### config.mk
export PLATFORM = ihp-sg13g2
export DESIGN_NAME = bytes2bits_stream
export DESIGN_NICKNAME = d
export VERILOG_FILES = /design/src/rtl/bytes2bits_stream.sv
export SDC_FILE = /design/constraint.sdc
export NUM_CORES = 1
export LEC_CHECK = 0
export ABC_AREA = 1
export BUFFER_PORTS_ARGS = -buffer_cell sg13g2_buf_2
export CELL_PAD_IN_SITES_DETAIL_PLACEMENT = 2
export CELL_PAD_IN_SITES_GLOBAL_PLACEMENT = 2
export CORE_MARGIN = 20
export CORE_UTILIZATION = 36
export CTS_CLUSTER_SIZE = 8
export DETAILED_ROUTE_END_ITERATION = 8
export GPL_TIMING_DRIVEN = 0
export PLACE_DENSITY_LB_ADDON = 0.1
export SLEW_MARGIN = 20
export SYNTH_ARGS = -nofsm -noshare
export SYNTH_HDL_FRONTEND = slang
export SYNTH_SLANG_ARGS = --single-unit
### constraint.sdc
create_clock -name clk -period 0.94 [get_ports clk]
set_input_delay 0.141 -clock clk [delete_from_list [all_inputs] [get_ports clk]]
set_output_delay 0.141 -clock clk [all_outputs]
set_load 0.03 [all_outputs]
### src/rtl/bytes2bits_stream.sv
// Byte-word to narrow-beat serializer: captures N_BYTES bytes and emits them
// LSB-first as BITS_PER_BEAT-wide beats under valid/ready handshakes.
//
// state | meaning
// IDLE  | no word held; ready for a new input word
// SHIFT | word held; beat counter selects the current beat, 0..NB-1
module bytes2bits_stream #(
  parameter int N_BYTES       = 4,
  parameter int BITS_PER_BEAT = 1
) (
  input  logic                          clk,
  input  logic                          rst,
  input  logic [N_BYTES-1:0][7:0]       bytes_i,
  input  logic                          in_valid_i,
  output logic                          in_ready_o,
  output logic [BITS_PER_BEAT-1:0]      bits_o,
  output logic                          out_valid_o,
  input  logic                          out_ready_i,
  output logic                          last_o,
  output logic                          busy_o
);

  localparam int W  = N_BYTES * 8;
  localparam int NB = W / BITS_PER_BEAT;
  localparam int CW = (NB > 1) ? $clog2(NB) : 1;

  typedef enum logic {IDLE, SHIFT} state_t;

  state_t          state_q, state_d;
  logic [W-1:0]    word_q, word_d;
  logic [CW-1:0]   cnt_q, cnt_d;
  logic            at_last;
  logic            in_xfer;
  logic            out_xfer;

  assign at_last     = (state_q == SHIFT) && (cnt_q == CW'(NB - 1));
  assign last_o      = at_last;
  assign out_valid_o = (state_q == SHIFT);
  assign busy_o      = (state_q == SHIFT);
  // Final beat may hand over to the next word in the same cycle.
  assign in_ready_o  = (state_q == IDLE) || (at_last && out_ready_i);
  // The word register shifts right per beat, so the current beat is always its low slice.
  assign bits_o      = word_q[BITS_PER_BEAT-1:0];
  assign in_xfer     = in_valid_i && in_ready_o;
  assign out_xfer    = out_valid_o && out_ready_i;

  always_ff @(posedge clk) begin
    if (rst) begin
      state_q <= IDLE;
      word_q  <= '0;
      cnt_q   <= '0;
    end else begin
      state_q <= state_d;
      word_q  <= word_d;
      cnt_q   <= cnt_d;
    end
  end

  always_comb begin
    state_d = state_q;
    word_d  = word_q;
    cnt_d   = cnt_q;
    case (state_q)
      IDLE: begin
        if (in_xfer) begin
          state_d = SHIFT;
          word_d  = bytes_i;
          cnt_d   = '0;
        end
      end
      SHIFT: begin
        if (out_xfer) begin
          if (!at_last) begin
            cnt_d  = cnt_q + CW'(1);
            word_d = word_q >> BITS_PER_BEAT;
          end else if (in_xfer) begin
            word_d = bytes_i;
            cnt_d  = '0;
          end else begin
            // Clear the word so bits_o reads zero while idle.
            state_d = IDLE;
            word_d  = '0;
            cnt_d   = '0;
          end
        end
      end
      default: begin
        state_d = IDLE;
        word_d  = '0;
        cnt_d   = '0;
      end
    endcase
  end

endmodule

### Yosys cells after proc, flatten, opt, wreduce, memory -nomap -nowiden

Cells that the tools add are included.

| word-level totals | value |
|---|---|
| bits in registers | 38 |
| latch bits | 0 |
| bits in writable memories | 0 |
| memory bits (read-only) | 0 |
| input port bits | 36 |
| output and inout bits | 5 |
| logic and storage cells | 27 |
| memories kept | 0 |

| operators by class | value |
|---|---|
| add/sub/neg operators | 1 |
| $mul | 0 |
| divide/modulo/power cells | 0 |
| order comparisons | 0 |
| eq/ne operators | 3 |
| shifts and indexed selects | 0 |
| mux-type cells | 13 |
| bitwise gates (word level) | 1 |
| reduce and logical (&&, ||, !) cells | 6 |

Operators by type and width:

| operator | count |
|---|---|
| $mux W32 | 4 |
| $pmux W32 S2 | 1 |
| $mux W5 | 3 |
| $pmux W5 S2 | 1 |
| $add A5 B1 Y5 const B | 1 |
| $eq A5 B5 Y1 const B | 1 |
| $logic_and A1 B1 Y1 | 4 |
| $mux W1 | 3 |
| $ne A2 B1 Y1 const B | 1 |
| $ne A2 B2 Y1 const B | 1 |
| $pmux W1 S2 | 1 |
| $reduce_and A2 Y1 | 1 |
| $logic_or A1 B1 Y1 | 1 |
| $not A1 Y1 | 1 |

### Longest topological paths before layout

Gate-level depths: netlist of run 1.

| depth | value |
|---|---|
| depth after elaboration | 9 |
| gate-level depth with buffers | 8 |
| depth with buffers taken out | 7 |

### Worst setup path before layout of run 1

Ideal clock, no wire load.

| timing path | value |
|---|---|
| path kind | flip-flop to flip-flop |
| from | register state_q, in the netlist busy_o |
| to | register word_q[10] |
| library setup time | 124 ps |
| arrival | 855 ps |
| data required time | 816 ps |
| path slack | -38 ps |
| stages on the path, launching flop included | 7 |
| path buffers | 2 |
| clock period less this slack | 978 ps |
| cell sequence | dfrbpq_1 > nand2_1 > nand2_2 > buf_8 > buf_4 > o21ai_1 > a21oi_1 |

| on the way | value |
|---|---|
| longest elaborated chain between the ends | 8 |
| elaborated cells on any way between the ends | 13 |
| classes of those cells | eq/ne (2); mux (4); bitwise (1); reduce/logical (6) |

Ends and longest elaborated chain:

| item | RTL line | source |
|---|---|---|
| start, declared | 29 | `state_t state_q, state_d;` |
| start signal, assigned | 53 | `state_q <= state_d;` |
| $logic_and A1 B1 Y1 | 36 | `assign at_last = (state_q == SHIFT) && (cnt_q == CW'(NB - 1));` |
| $logic_and A1 B1 Y1 | 41 | `assign in_ready_o = (state_q == IDLE) \|\| (at_last && out_ready_i);` |
| $logic_or A1 B1 Y1 | 41 |  |
| $logic_and A1 B1 Y1 | 44 | `assign in_xfer = in_valid_i && in_ready_o;` |
| $mux W32 | 76 | `end else if (in_xfer) begin` |
| $mux W32 | 73 | `if (!at_last) begin` |
| $mux W32 | 72 | `if (out_xfer) begin` |
| $pmux W32 S2 | 63 | `case (state_q)` |
| end signal, assigned | 54 | `word_q <= word_d;` |
| end, declared | 30 | `logic [W-1:0] word_q, word_d;` |

Parallel ways exist; a longest one is shown, timed or not. The select of a mux whose other input is x is not followed.
A chain may end at the register's enable or synchronous reset.

### Worst setup path after layout of run 1

| timing path | value |
|---|---|
| from | register state_q, in the netlist busy_o |
| to | register word_q[12] |

The elaborated chain is that of the path after synthesis.

==> results of run 1 <==
-- cells by family after synthesis --
family	Yosys count	share of synthesized area
other	1	0.00173
AO/OA/AOI/OAI	71	0.154
buffers and inverters	65	0.145
flip-flops	38	0.444
AND/OR/NAND/NOR	118	0.255
-- flip-flops by register name, indices dropped and copies added (netlist names) --
name,cells
word_q,32
cnt_q,5
busy_o,1
-- placed cells by master (no fill, tap or decap), types with 4 or more instances in the layout --
cell type  netlist  layout
a21oi_1         37      26
a21oi_2          0      11
buf_1            9      34
buf_16           0      12
buf_2            1      49
buf_4            3      15
buf_8           11      26
dfrbpq_1        38      33
dfrbpq_2         0       5
inv_1           38      38
nand2_2          6       7
nand3_1         35      35
nor2_2           2       6
nor2b_1         31      27
nor2b_2          0       4
nor3_1          36      30
nor3_2           0       6
o21ai_1         34      34
tiehi            1      38
-- final timing paths --
check | startpoint | to | cells past startpoint
setup / recovery | busy_o | word_q[12] | 9
setup reg to reg | busy_o | word_q[12] | 9
hold reg to reg | word_q[19] | word_q[19] | 2
hold / removal | rst | word_q[31] | 2
-- worst max-delay path: stages, from the launching register on --
cell	delay [ns]
dfrbpq_2	0.27
inv_8	0.05
nand2_2	0.05
nand2_2	0.11
buf_8	0.11
buf_8	0.08
buf_16	0.07
buf_16	0.07
o21ai_1	0.14
a21oi_1	0.09
-- cell type report --
type,instances,area [um2],area share
buffer,23,503,0.0795
inverter,41,247,0.0390
clock buffer,13,160,0.0253
sequential,38,1870,0.296
multi-input combinational,189,1850,0.293
clock inverter,2,10.9,0.00172
tie,38,276,0.0436
timing repair buffer,100,1400,0.222
-- timing repair --
action,4_1_cts,5_1_grt
hold endpoints to repair,0,0
setup endpoints to repair,40,42
setup buffers,31,9
pin swaps,19,43
hold buffers,0,0
resized for setup,86,42
-- layer usage --
layer	wire, um	global-route usage
Metal3	5870	0.116
Metal4	444	0
Metal5	0	0
Metal2	8990	0.226
-- where the power goes --
part	switching, uW	internal [uW]	total (uW)
clock	454	406	860
sequential	60.3	2340	2400
combinational	446	491	936
-- metrics by stage --
step,utilization,instances,total power [uW]
finish,0.576,444,4200
global route,0.576,444,4340
CTS,0.548,438,4040
detailed placement,0.455,393,2970
global placement,0.440,370,2920
floorplan,-,330,2770
==> flow_summary.yaml, run 1 <==
place:
  dp_slack_ns: -0.610
  gp_congestion: 0.511
  post-dp-hpwl_mm: 7.81
  io_buffers: 40
  placed_area_mm2: 0.00500
timing:
  setup-violations-final: 40
  finalWorstSetupSlack_ns: -0.223
  relSlewSlack: 0.918
  hold_ws_ns: 0.0679
  tightest_slew_ns: 0.206
  finalSetupTns_ns: -5.37
  drv_slew: 0
  fin_crit_sh: 1.24
  fin_crit_ns: 1.16
  finClkSkew_ns: 0.0118
  hold_viol_final: 0
  drv_fanout: 0
  rsz0062_at_grt: "yes"
  fmax_mhz: 860
route:
  drt-initial-drc-count: 192
  wire_per_inst_um: 34.4
  drtPass1Iterations: 4
  viasPerCell: 6.02
  drc: 0
  vias: 2675
  ant_nets: 0
  wirelength_mm: 15.3
floorplan:
  io_pins: 41
  die_w_um: 148
  start_util: 0.382
  die_h_um: 148
  core-area_mm2: 0.0110
  rows: 27
  die_area_mm2: 0.0219
  well_tap_count: 0
clocking:
  htree_levels: 3
  cts_sinks: 38
  cts_root_buf: "buf_4"
  clock_latency_ns: 0.24
  cts-buffers-inserted: 9
  cts_buffer_depth: 2
  path_clk_slew_ns: 0.05
  cts_tree: "done"
min_path:
  hold_path_class: "input pin to flop"
cells_and_area:
  fin_nets: 476
  drive_gt1_frac: 0.329
  antenna_cells: 0
  stdcell_area_mm2: 0.00632
  area_growth_pct: 50.8
  n_fill_cell: 687
global_routing:
  overflow: 0
  grt_pass1_vias: 2778
  antenna_found_initial: 0
  grt_max_degree: 9
  grt_first_pass_wirelength_mm: 19.7
  grt_util_all_layers: 0.0820
pwr:
  p_leak_uw: 0.336
  p_per_area_mw_per_mm2: 664
  peakVddDrop_v: 0.00789
job:
  maxCapViolCount: 0
yosys:
  synthTopCellsByArea: "dfrbpq_1, a21oi_1, nor3_1, nand3_1, o21ai_1"
  ys_types: 18
  netlist_area_mm2: 0.00419
  synth-main-ff-cell: "dfrbpq_1"
  postSynthAreaPerCell_um2: 14.3
  yosys.area.top_type_share: 0.444
  synth.yosys.seq_area_share: 0.444
  synth_area_leader_cell: "dfrbpq_1"
  ys_seq_elements: 38
  ys_warn_count: 1
  yosys-top-cells-count: "dfrbpq_1, inv_1, a21oi_1"
  syn_inst: 293
outcome:
  violations: "setup timing"
  status: "finished with violations"
setup_path:
  cp-start-kind: "flop"
  cp.arrival_ns: 1.27
  cp.required_ns: 1.05
  critPathCaptureType: "flop"
  critPathKind: "flop to flop"
  r2r_slack_ns: -0.22
  critical_path_peak_fanout: 8
Note: power is estimated with default switching activity, not from simulation.
==> run 2: changes to the inputs <==
--- a/config.mk
+++ b/config.mk
@@ -15,6 +15,7 @@
 export DETAILED_ROUTE_END_ITERATION = 8
 export GPL_TIMING_DRIVEN = 0
 export PLACE_DENSITY_LB_ADDON = 0.1
+export RECOVER_POWER = 50
 export SLEW_MARGIN = 20
 export SYNTH_ARGS = -nofsm -noshare
 export SYNTH_HDL_FRONTEND = slang
==> run 2 against run 1 <==
The flow still finishes with violations (setup timing). Non-clock buffer count is the same. Register-to-register slack is essentially flat. Utilization is essentially flat. Largest cell class unchanged. Via count grew 0.30%. Global-route usage is the same. Critical path type unchanged. Sequential cell count is the same. Combinational power is essentially flat. Final cell count is the same. Design area is essentially flat. Die area is the same. Sequential power is essentially flat. Worst setup slack is essentially flat. Critical endpoint unchanged.
==> flow_summary.yaml, run 2 (synthesized netlist as in run 1, its figures left out) <==
outcome:
  violations: "setup timing"
  status: "finished with violations"
cells_and_area:
  utilization: 0.576
  layout_commonest_cell: "buf_2"
  top_register: "word_q"
  fin_nets: 476
  multiInputGateArea_mm2: 0.00185
  largest_register_ffs: 32
  drive_gt1_frac: 0.327
  area_growth_pct: 50.7
  antenna_cells: 0
  seqCellArea_mm2: 0.00187
  finalNonFillerCells: 444
  most-common-layout-cells: "buf_2, inv_1, tiehi"
  n_fill_cell: 688
setup_path:
  critPathCaptureType: "flop"
  critical_path_peak_fanout: 8
  cp.arrival_ns: 1.27
  cp.required_ns: 1.05
  cp-start-kind: "flop"
  critPathKind: "flop to flop"
min_path:
  hold_path_class: "input pin to flop"
global_routing:
  antenna_found_initial: 0
  grt_util_all_layers: 0.0820
  grt_first_pass_wirelength_mm: 19.7
  grt_pass1_vias: 2778
  grt_max_degree: 9
  overflow: 0
pwr:
  peakVddDrop_v: 0.00789
  p_int_uw: 3240
  p_leak_uw: 0.335
  seq_power_share: 0.572
  sw_frac_of_total: 0.228
  clockPowerShare: 0.205
  p_per_area_mw_per_mm2: 664
  p_comb_frac: 0.223
  p_sw_uw: 958
clocking:
  htree_levels: 3
  cts_root_buf: "buf_4"
  clock_latency_ns: 0.24
  path_clk_slew_ns: 0.05
  cts_tree: "done"
  ctsHoldBuffers: 0
  cts-buffers-inserted: 9
  cts_sinks: 38
  cts_buffer_depth: 2
place:
  io_buffers: 40
  post-dp-hpwl_mm: 7.81
  gp_congestion: 0.511
  place_inst: 393
  dp_slack_ns: -0.610
timing:
  drv_fanout: 0
  fin_crit_ns: 1.16
  rsz0062_at_grt: "yes"
  finalWorstSetupSlack_ns: -0.223
  tightest_slew_ns: 0.204
  drv_slew: 0
  finalSetupTns_ns: -5.39
  hold_ws_ns: 0.0678
  setup-violations-final: 40
  fmax_mhz: 860
  hold_viol_final: 0
  finClkSkew_ns: 0.0118
  fin_crit_sh: 1.24
  relSlewSlack: 0.919
floorplan:
  die_w_um: 148
  io_pins: 41
  well_tap_count: 0
  core-area_mm2: 0.0110
  die_h_um: 148
  rows: 27
  die_area_mm2: 0.0219
  start_util: 0.382
route:
  ant_nets: 0
  drtPass1Iterations: 4
  vias: 2683
  wirelength_mm: 15.3
  drt-initial-drc-count: 193
  viasPerCell: 6.04
  wire_per_inst_um: 34.4
  drc: 0
job:
  maxCapViolCount: 0
run 2: cell count changes in the layout (fill, tap and decap cells not counted):
| cell | previous run | this run |
|---|---|---|
| buf_1 | 34 | 35 |
| buf_2 | 49 | 48 |
run 2: layer usage:
layer | GRT usage | routed length (um)
Metal2 | 0.226 | 8940
Metal3 | 0.116 | 5840
Metal4 | 0 | 509
Metal5 | 0 | 1
run 2: power groups by stage:
stage          Clock, uW  Sequential [uW]  Combinational, uW
2_1_floorplan          0             2410                356
4_1_cts              864             2390                791
5_1_grt              933             2410                997
3_5_place_dp           0             2410                551
6_report             859             2400                935
3_3_place_gp           0             2410                505
run 2: path summary, 6_finish.rpt:
check              from    endpoint  slack (ns)  cells after the start
max reg2reg      busy_o  word_q[12]       -0.22                      9
max              busy_o  word_q[12]       -0.22                      9
min                 rst  word_q[31]        0.07                      2
min reg2reg  word_q[19]  word_q[19]        0.34                      2
run 2: timing repair:
item,in CTS,in global routing
endpoints found under the hold margin,0,0
pin swaps,19,43
resized for setup,86,42
endpoints found under the setup margin,40,42
setup buffers,31,9
run 2: final cells by class:
class | instances | share of cell area
multi-input cells | 189 | 0.293
plain buffers | 23 | 0.0795
flip-flops and latches | 38 | 0.296
tie cells | 38 | 0.0436
inverters | 41 | 0.0390
repair buffers | 100 | 0.222
clock inverters | 2 | 0.00172
clock buffers | 13 | 0.0253
run 2: metrics by stage:
step           area (um2)  power [uW]
2_1_floorplan        4470        2770
3_3_place_gp         4830        2920
3_5_place_dp         5000        2970
4_1_cts              6020        4040
5_1_grt              6320        4340
6_report             6320        4190
run 2: worst max-delay path, cell delays in order, from the launching register on:
cell      delay, ns
dfrbpq_2       0.27
inv_8          0.05
nand2_2        0.05
nand2_2        0.11
buf_8          0.11
buf_8          0.08
buf_16         0.07
buf_16         0.07
o21ai_1        0.14
a21oi_1        0.09
==> run 3: changes to the inputs <==
--- a/config.mk
+++ b/config.mk
@@ -6,13 +6,13 @@
 export NUM_CORES = 1
 export LEC_CHECK = 0
 export ABC_AREA = 1
-export BUFFER_PORTS_ARGS = -buffer_cell sg13g2_buf_2
 export CELL_PAD_IN_SITES_DETAIL_PLACEMENT = 2
 export CELL_PAD_IN_SITES_GLOBAL_PLACEMENT = 2
 export CORE_MARGIN = 20
-export CORE_UTILIZATION = 36
+export CORE_UTILIZATION = 40
 export CTS_CLUSTER_SIZE = 8
 export DETAILED_ROUTE_END_ITERATION = 8
+export DONT_BUFFER_PORTS = 1
 export GPL_TIMING_DRIVEN = 0
 export PLACE_DENSITY_LB_ADDON = 0.1
 export RECOVER_POWER = 50
==> run 3 against run 2 <==
The flow still finishes with violations (setup timing). Worst hold slack worse by 0.048 ns. Register-to-register slack got worse by 0.03 ns. Routed wire length is 6.7% higher. Die area is 7.3% lower. Utilization increased by 3.3 points. Clock power is 6.3% higher. Sequential power is essentially flat. Sequential share of layout area rose by 1.1 points. Via count fell by 2.8%. Fmax decreased by 2.4%.
==> flow_summary.yaml, run 3 (synthesized netlist as in run 1, its figures left out) <==
floorplan:
  die_area_mm2: 0.0203
  well_tap_count: 0
  rows: 26
  start_util: 0.419
  core-area_mm2: 0.0100
  io_pins: 41
  die_w_um: 142
  die_h_um: 142
timing:
  rsz0062_at_grt: "yes"
  finClkSkew_ns: 0.00807
  fin_crit_sh: 1.27
  fin_crit_ns: 1.19
  tightest_slew_ns: 0.389
  finalWorstSetupSlack_ns: -0.251
  drv_fanout: 0
  drv_slew: 0
  finalSetupTns_ns: -7.79
  fmax_mhz: 839
  relSlewSlack: 0.845
  hold_viol_final: 0
  setup-violations-final: 40
cells_and_area:
  multiInputGateArea_mm2: 0.00191
  drive_gt1_frac: 0.287
  fin_nets: 433
  largest_register_ffs: 32
  stdcell_area_mm2: 0.00609
  top_register: "word_q"
  seqCellArea_mm2: 0.00187
  area_growth_pct: 45.2
  most-common-layout-cells: "inv_1, tiehi, nand3_1"
  n_fill_cell: 581
  antenna_cells: 0
global_routing:
  antenna_found_initial: 0
  overflow: 0
  grt_pass1_vias: 2680
  grt_first_pass_wirelength_mm: 20.1
  grt_max_degree: 9
  grt_util_all_layers: 0.0931
min_path:
  holdPathStages: 2
  hold_path_class: "input pin to flop"
setup_path:
  critPathCaptureType: "flop"
  cp.arrival_ns: 1.31
  cp.required_ns: 1.05
  critPathKind: "flop to flop"
  critical_path_peak_fanout: 8
  cp-start-kind: "flop"
  reg2regPathDepth: 8
place:
  io_buffers: 0
  post-dp-hpwl_mm: 7.79
  placed_area_mm2: 0.00462
  gp_congestion: 0.506
outcome:
  violations: "setup timing"
  status: "finished with violations"
route:
  drc: 0
  vias: 2608
  wirelength_mm: 16.3
  viasPerCell: 6.50
  ant_nets: 0
  drtPass1Iterations: 4
  wire_per_inst_um: 40.7
  drt-initial-drc-count: 278
clocking:
  cts_tree: "done"
  cts-buffers-inserted: 9
  clock_latency_ns: 0.24
  htree_levels: 3
  cts_buffer_depth: 2
  cts_root_buf: "buf_4"
  path_clk_slew_ns: 0.05
  cts_sinks: 38
pwr:
  p_leak_uw: 0.295
  p_per_area_mw_per_mm2: 702
  peakVddDrop_v: 0.00802
job:
  maxCapViolCount: 0
[run 3: changes by cell type in the layout (fill, tap and decap cells not counted), moves of 3 or more]
cell,delta
buf_1,-4
buf_16,+4
buf_2,-40
buf_8,-4
nor2b_1,-3
nor2b_2,+3
nor3_1,-5
nor3_2,+5
[run 3: final cells by class]
type	instances	area share
repair buffers	57	0.171
flip-flops and latches	38	0.308
clock buffers	13	0.0262
inverters	41	0.0405
plain buffers	23	0.0951
tie cells	38	0.0453
multi-input cells	189	0.313
clock inverters	2	0.00179
[run 3: worst paths after layout]
check                                  end  slack, ns         from
worst min register to register    cnt_q[3]       0.34     cnt_q[3]
worst min-delay path            word_q[27]       0.02  bytes_i[27]
worst max-delay path            word_q[25]      -0.25     cnt_q[1]
worst max register to register  word_q[25]      -0.25     cnt_q[1]
[run 3: layer usage]
| metal | global-route usage | vias up | routed length, um |
|---|---|---|---|
| Metal1 | - | 1180 | - |
| Metal2 | 0.262 | 1303 | 9250 |
| Metal3 | 0.127 | 123 | 5990 |
| Metal5 | 0 | - | 14 |
| Metal4 | 0 | 2 | 1060 |
[run 3: power by group]
| part | internal (uW) | total, uW | switching [uW] |
|---|---|---|---|
| logic | 497 | 947 | 450 |
| clock network | 408 | 913 | 505 |
| registers | 2340 | 2410 | 75.5 |
[run 3: timing repair]
item | 4_1_cts | 5_1_grt
pin swaps | 14 | 30
gates cloned | 0 | 0
resized for setup | 83 | 53
setup endpoints to repair | 40 | 41
hold endpoints to repair | 3 | 1
setup buffers | 24 | 14
hold buffers | 1 | 1
[run 3: stage by stage]
stage	utilization	worst slack [ns]	instances	hold WS, ns	total power [uW]
floorplan	-	0.00211	330	0.194	2770
global placement	0.446	-0.119	330	0.197	2860
detailed placement	0.462	-0.579	352	0.197	2910
CTS	0.565	-0.176	392	0.0120	3980
global route	0.609	-0.333	401	0.00368	4400
finish	0.609	-0.251	401	0.0202	4270
[run 3: worst max-delay path: stages, from the launching register on]
cell and delay [ns]:
dfrbpq_2 0.23, nand3_1 0.16, nor2_2 0.11, buf_8 0.10, buf_8 0.07, buf_2 0.13, nor3_1 0.06, nor2b_1 0.09
a21oi_1 0.10
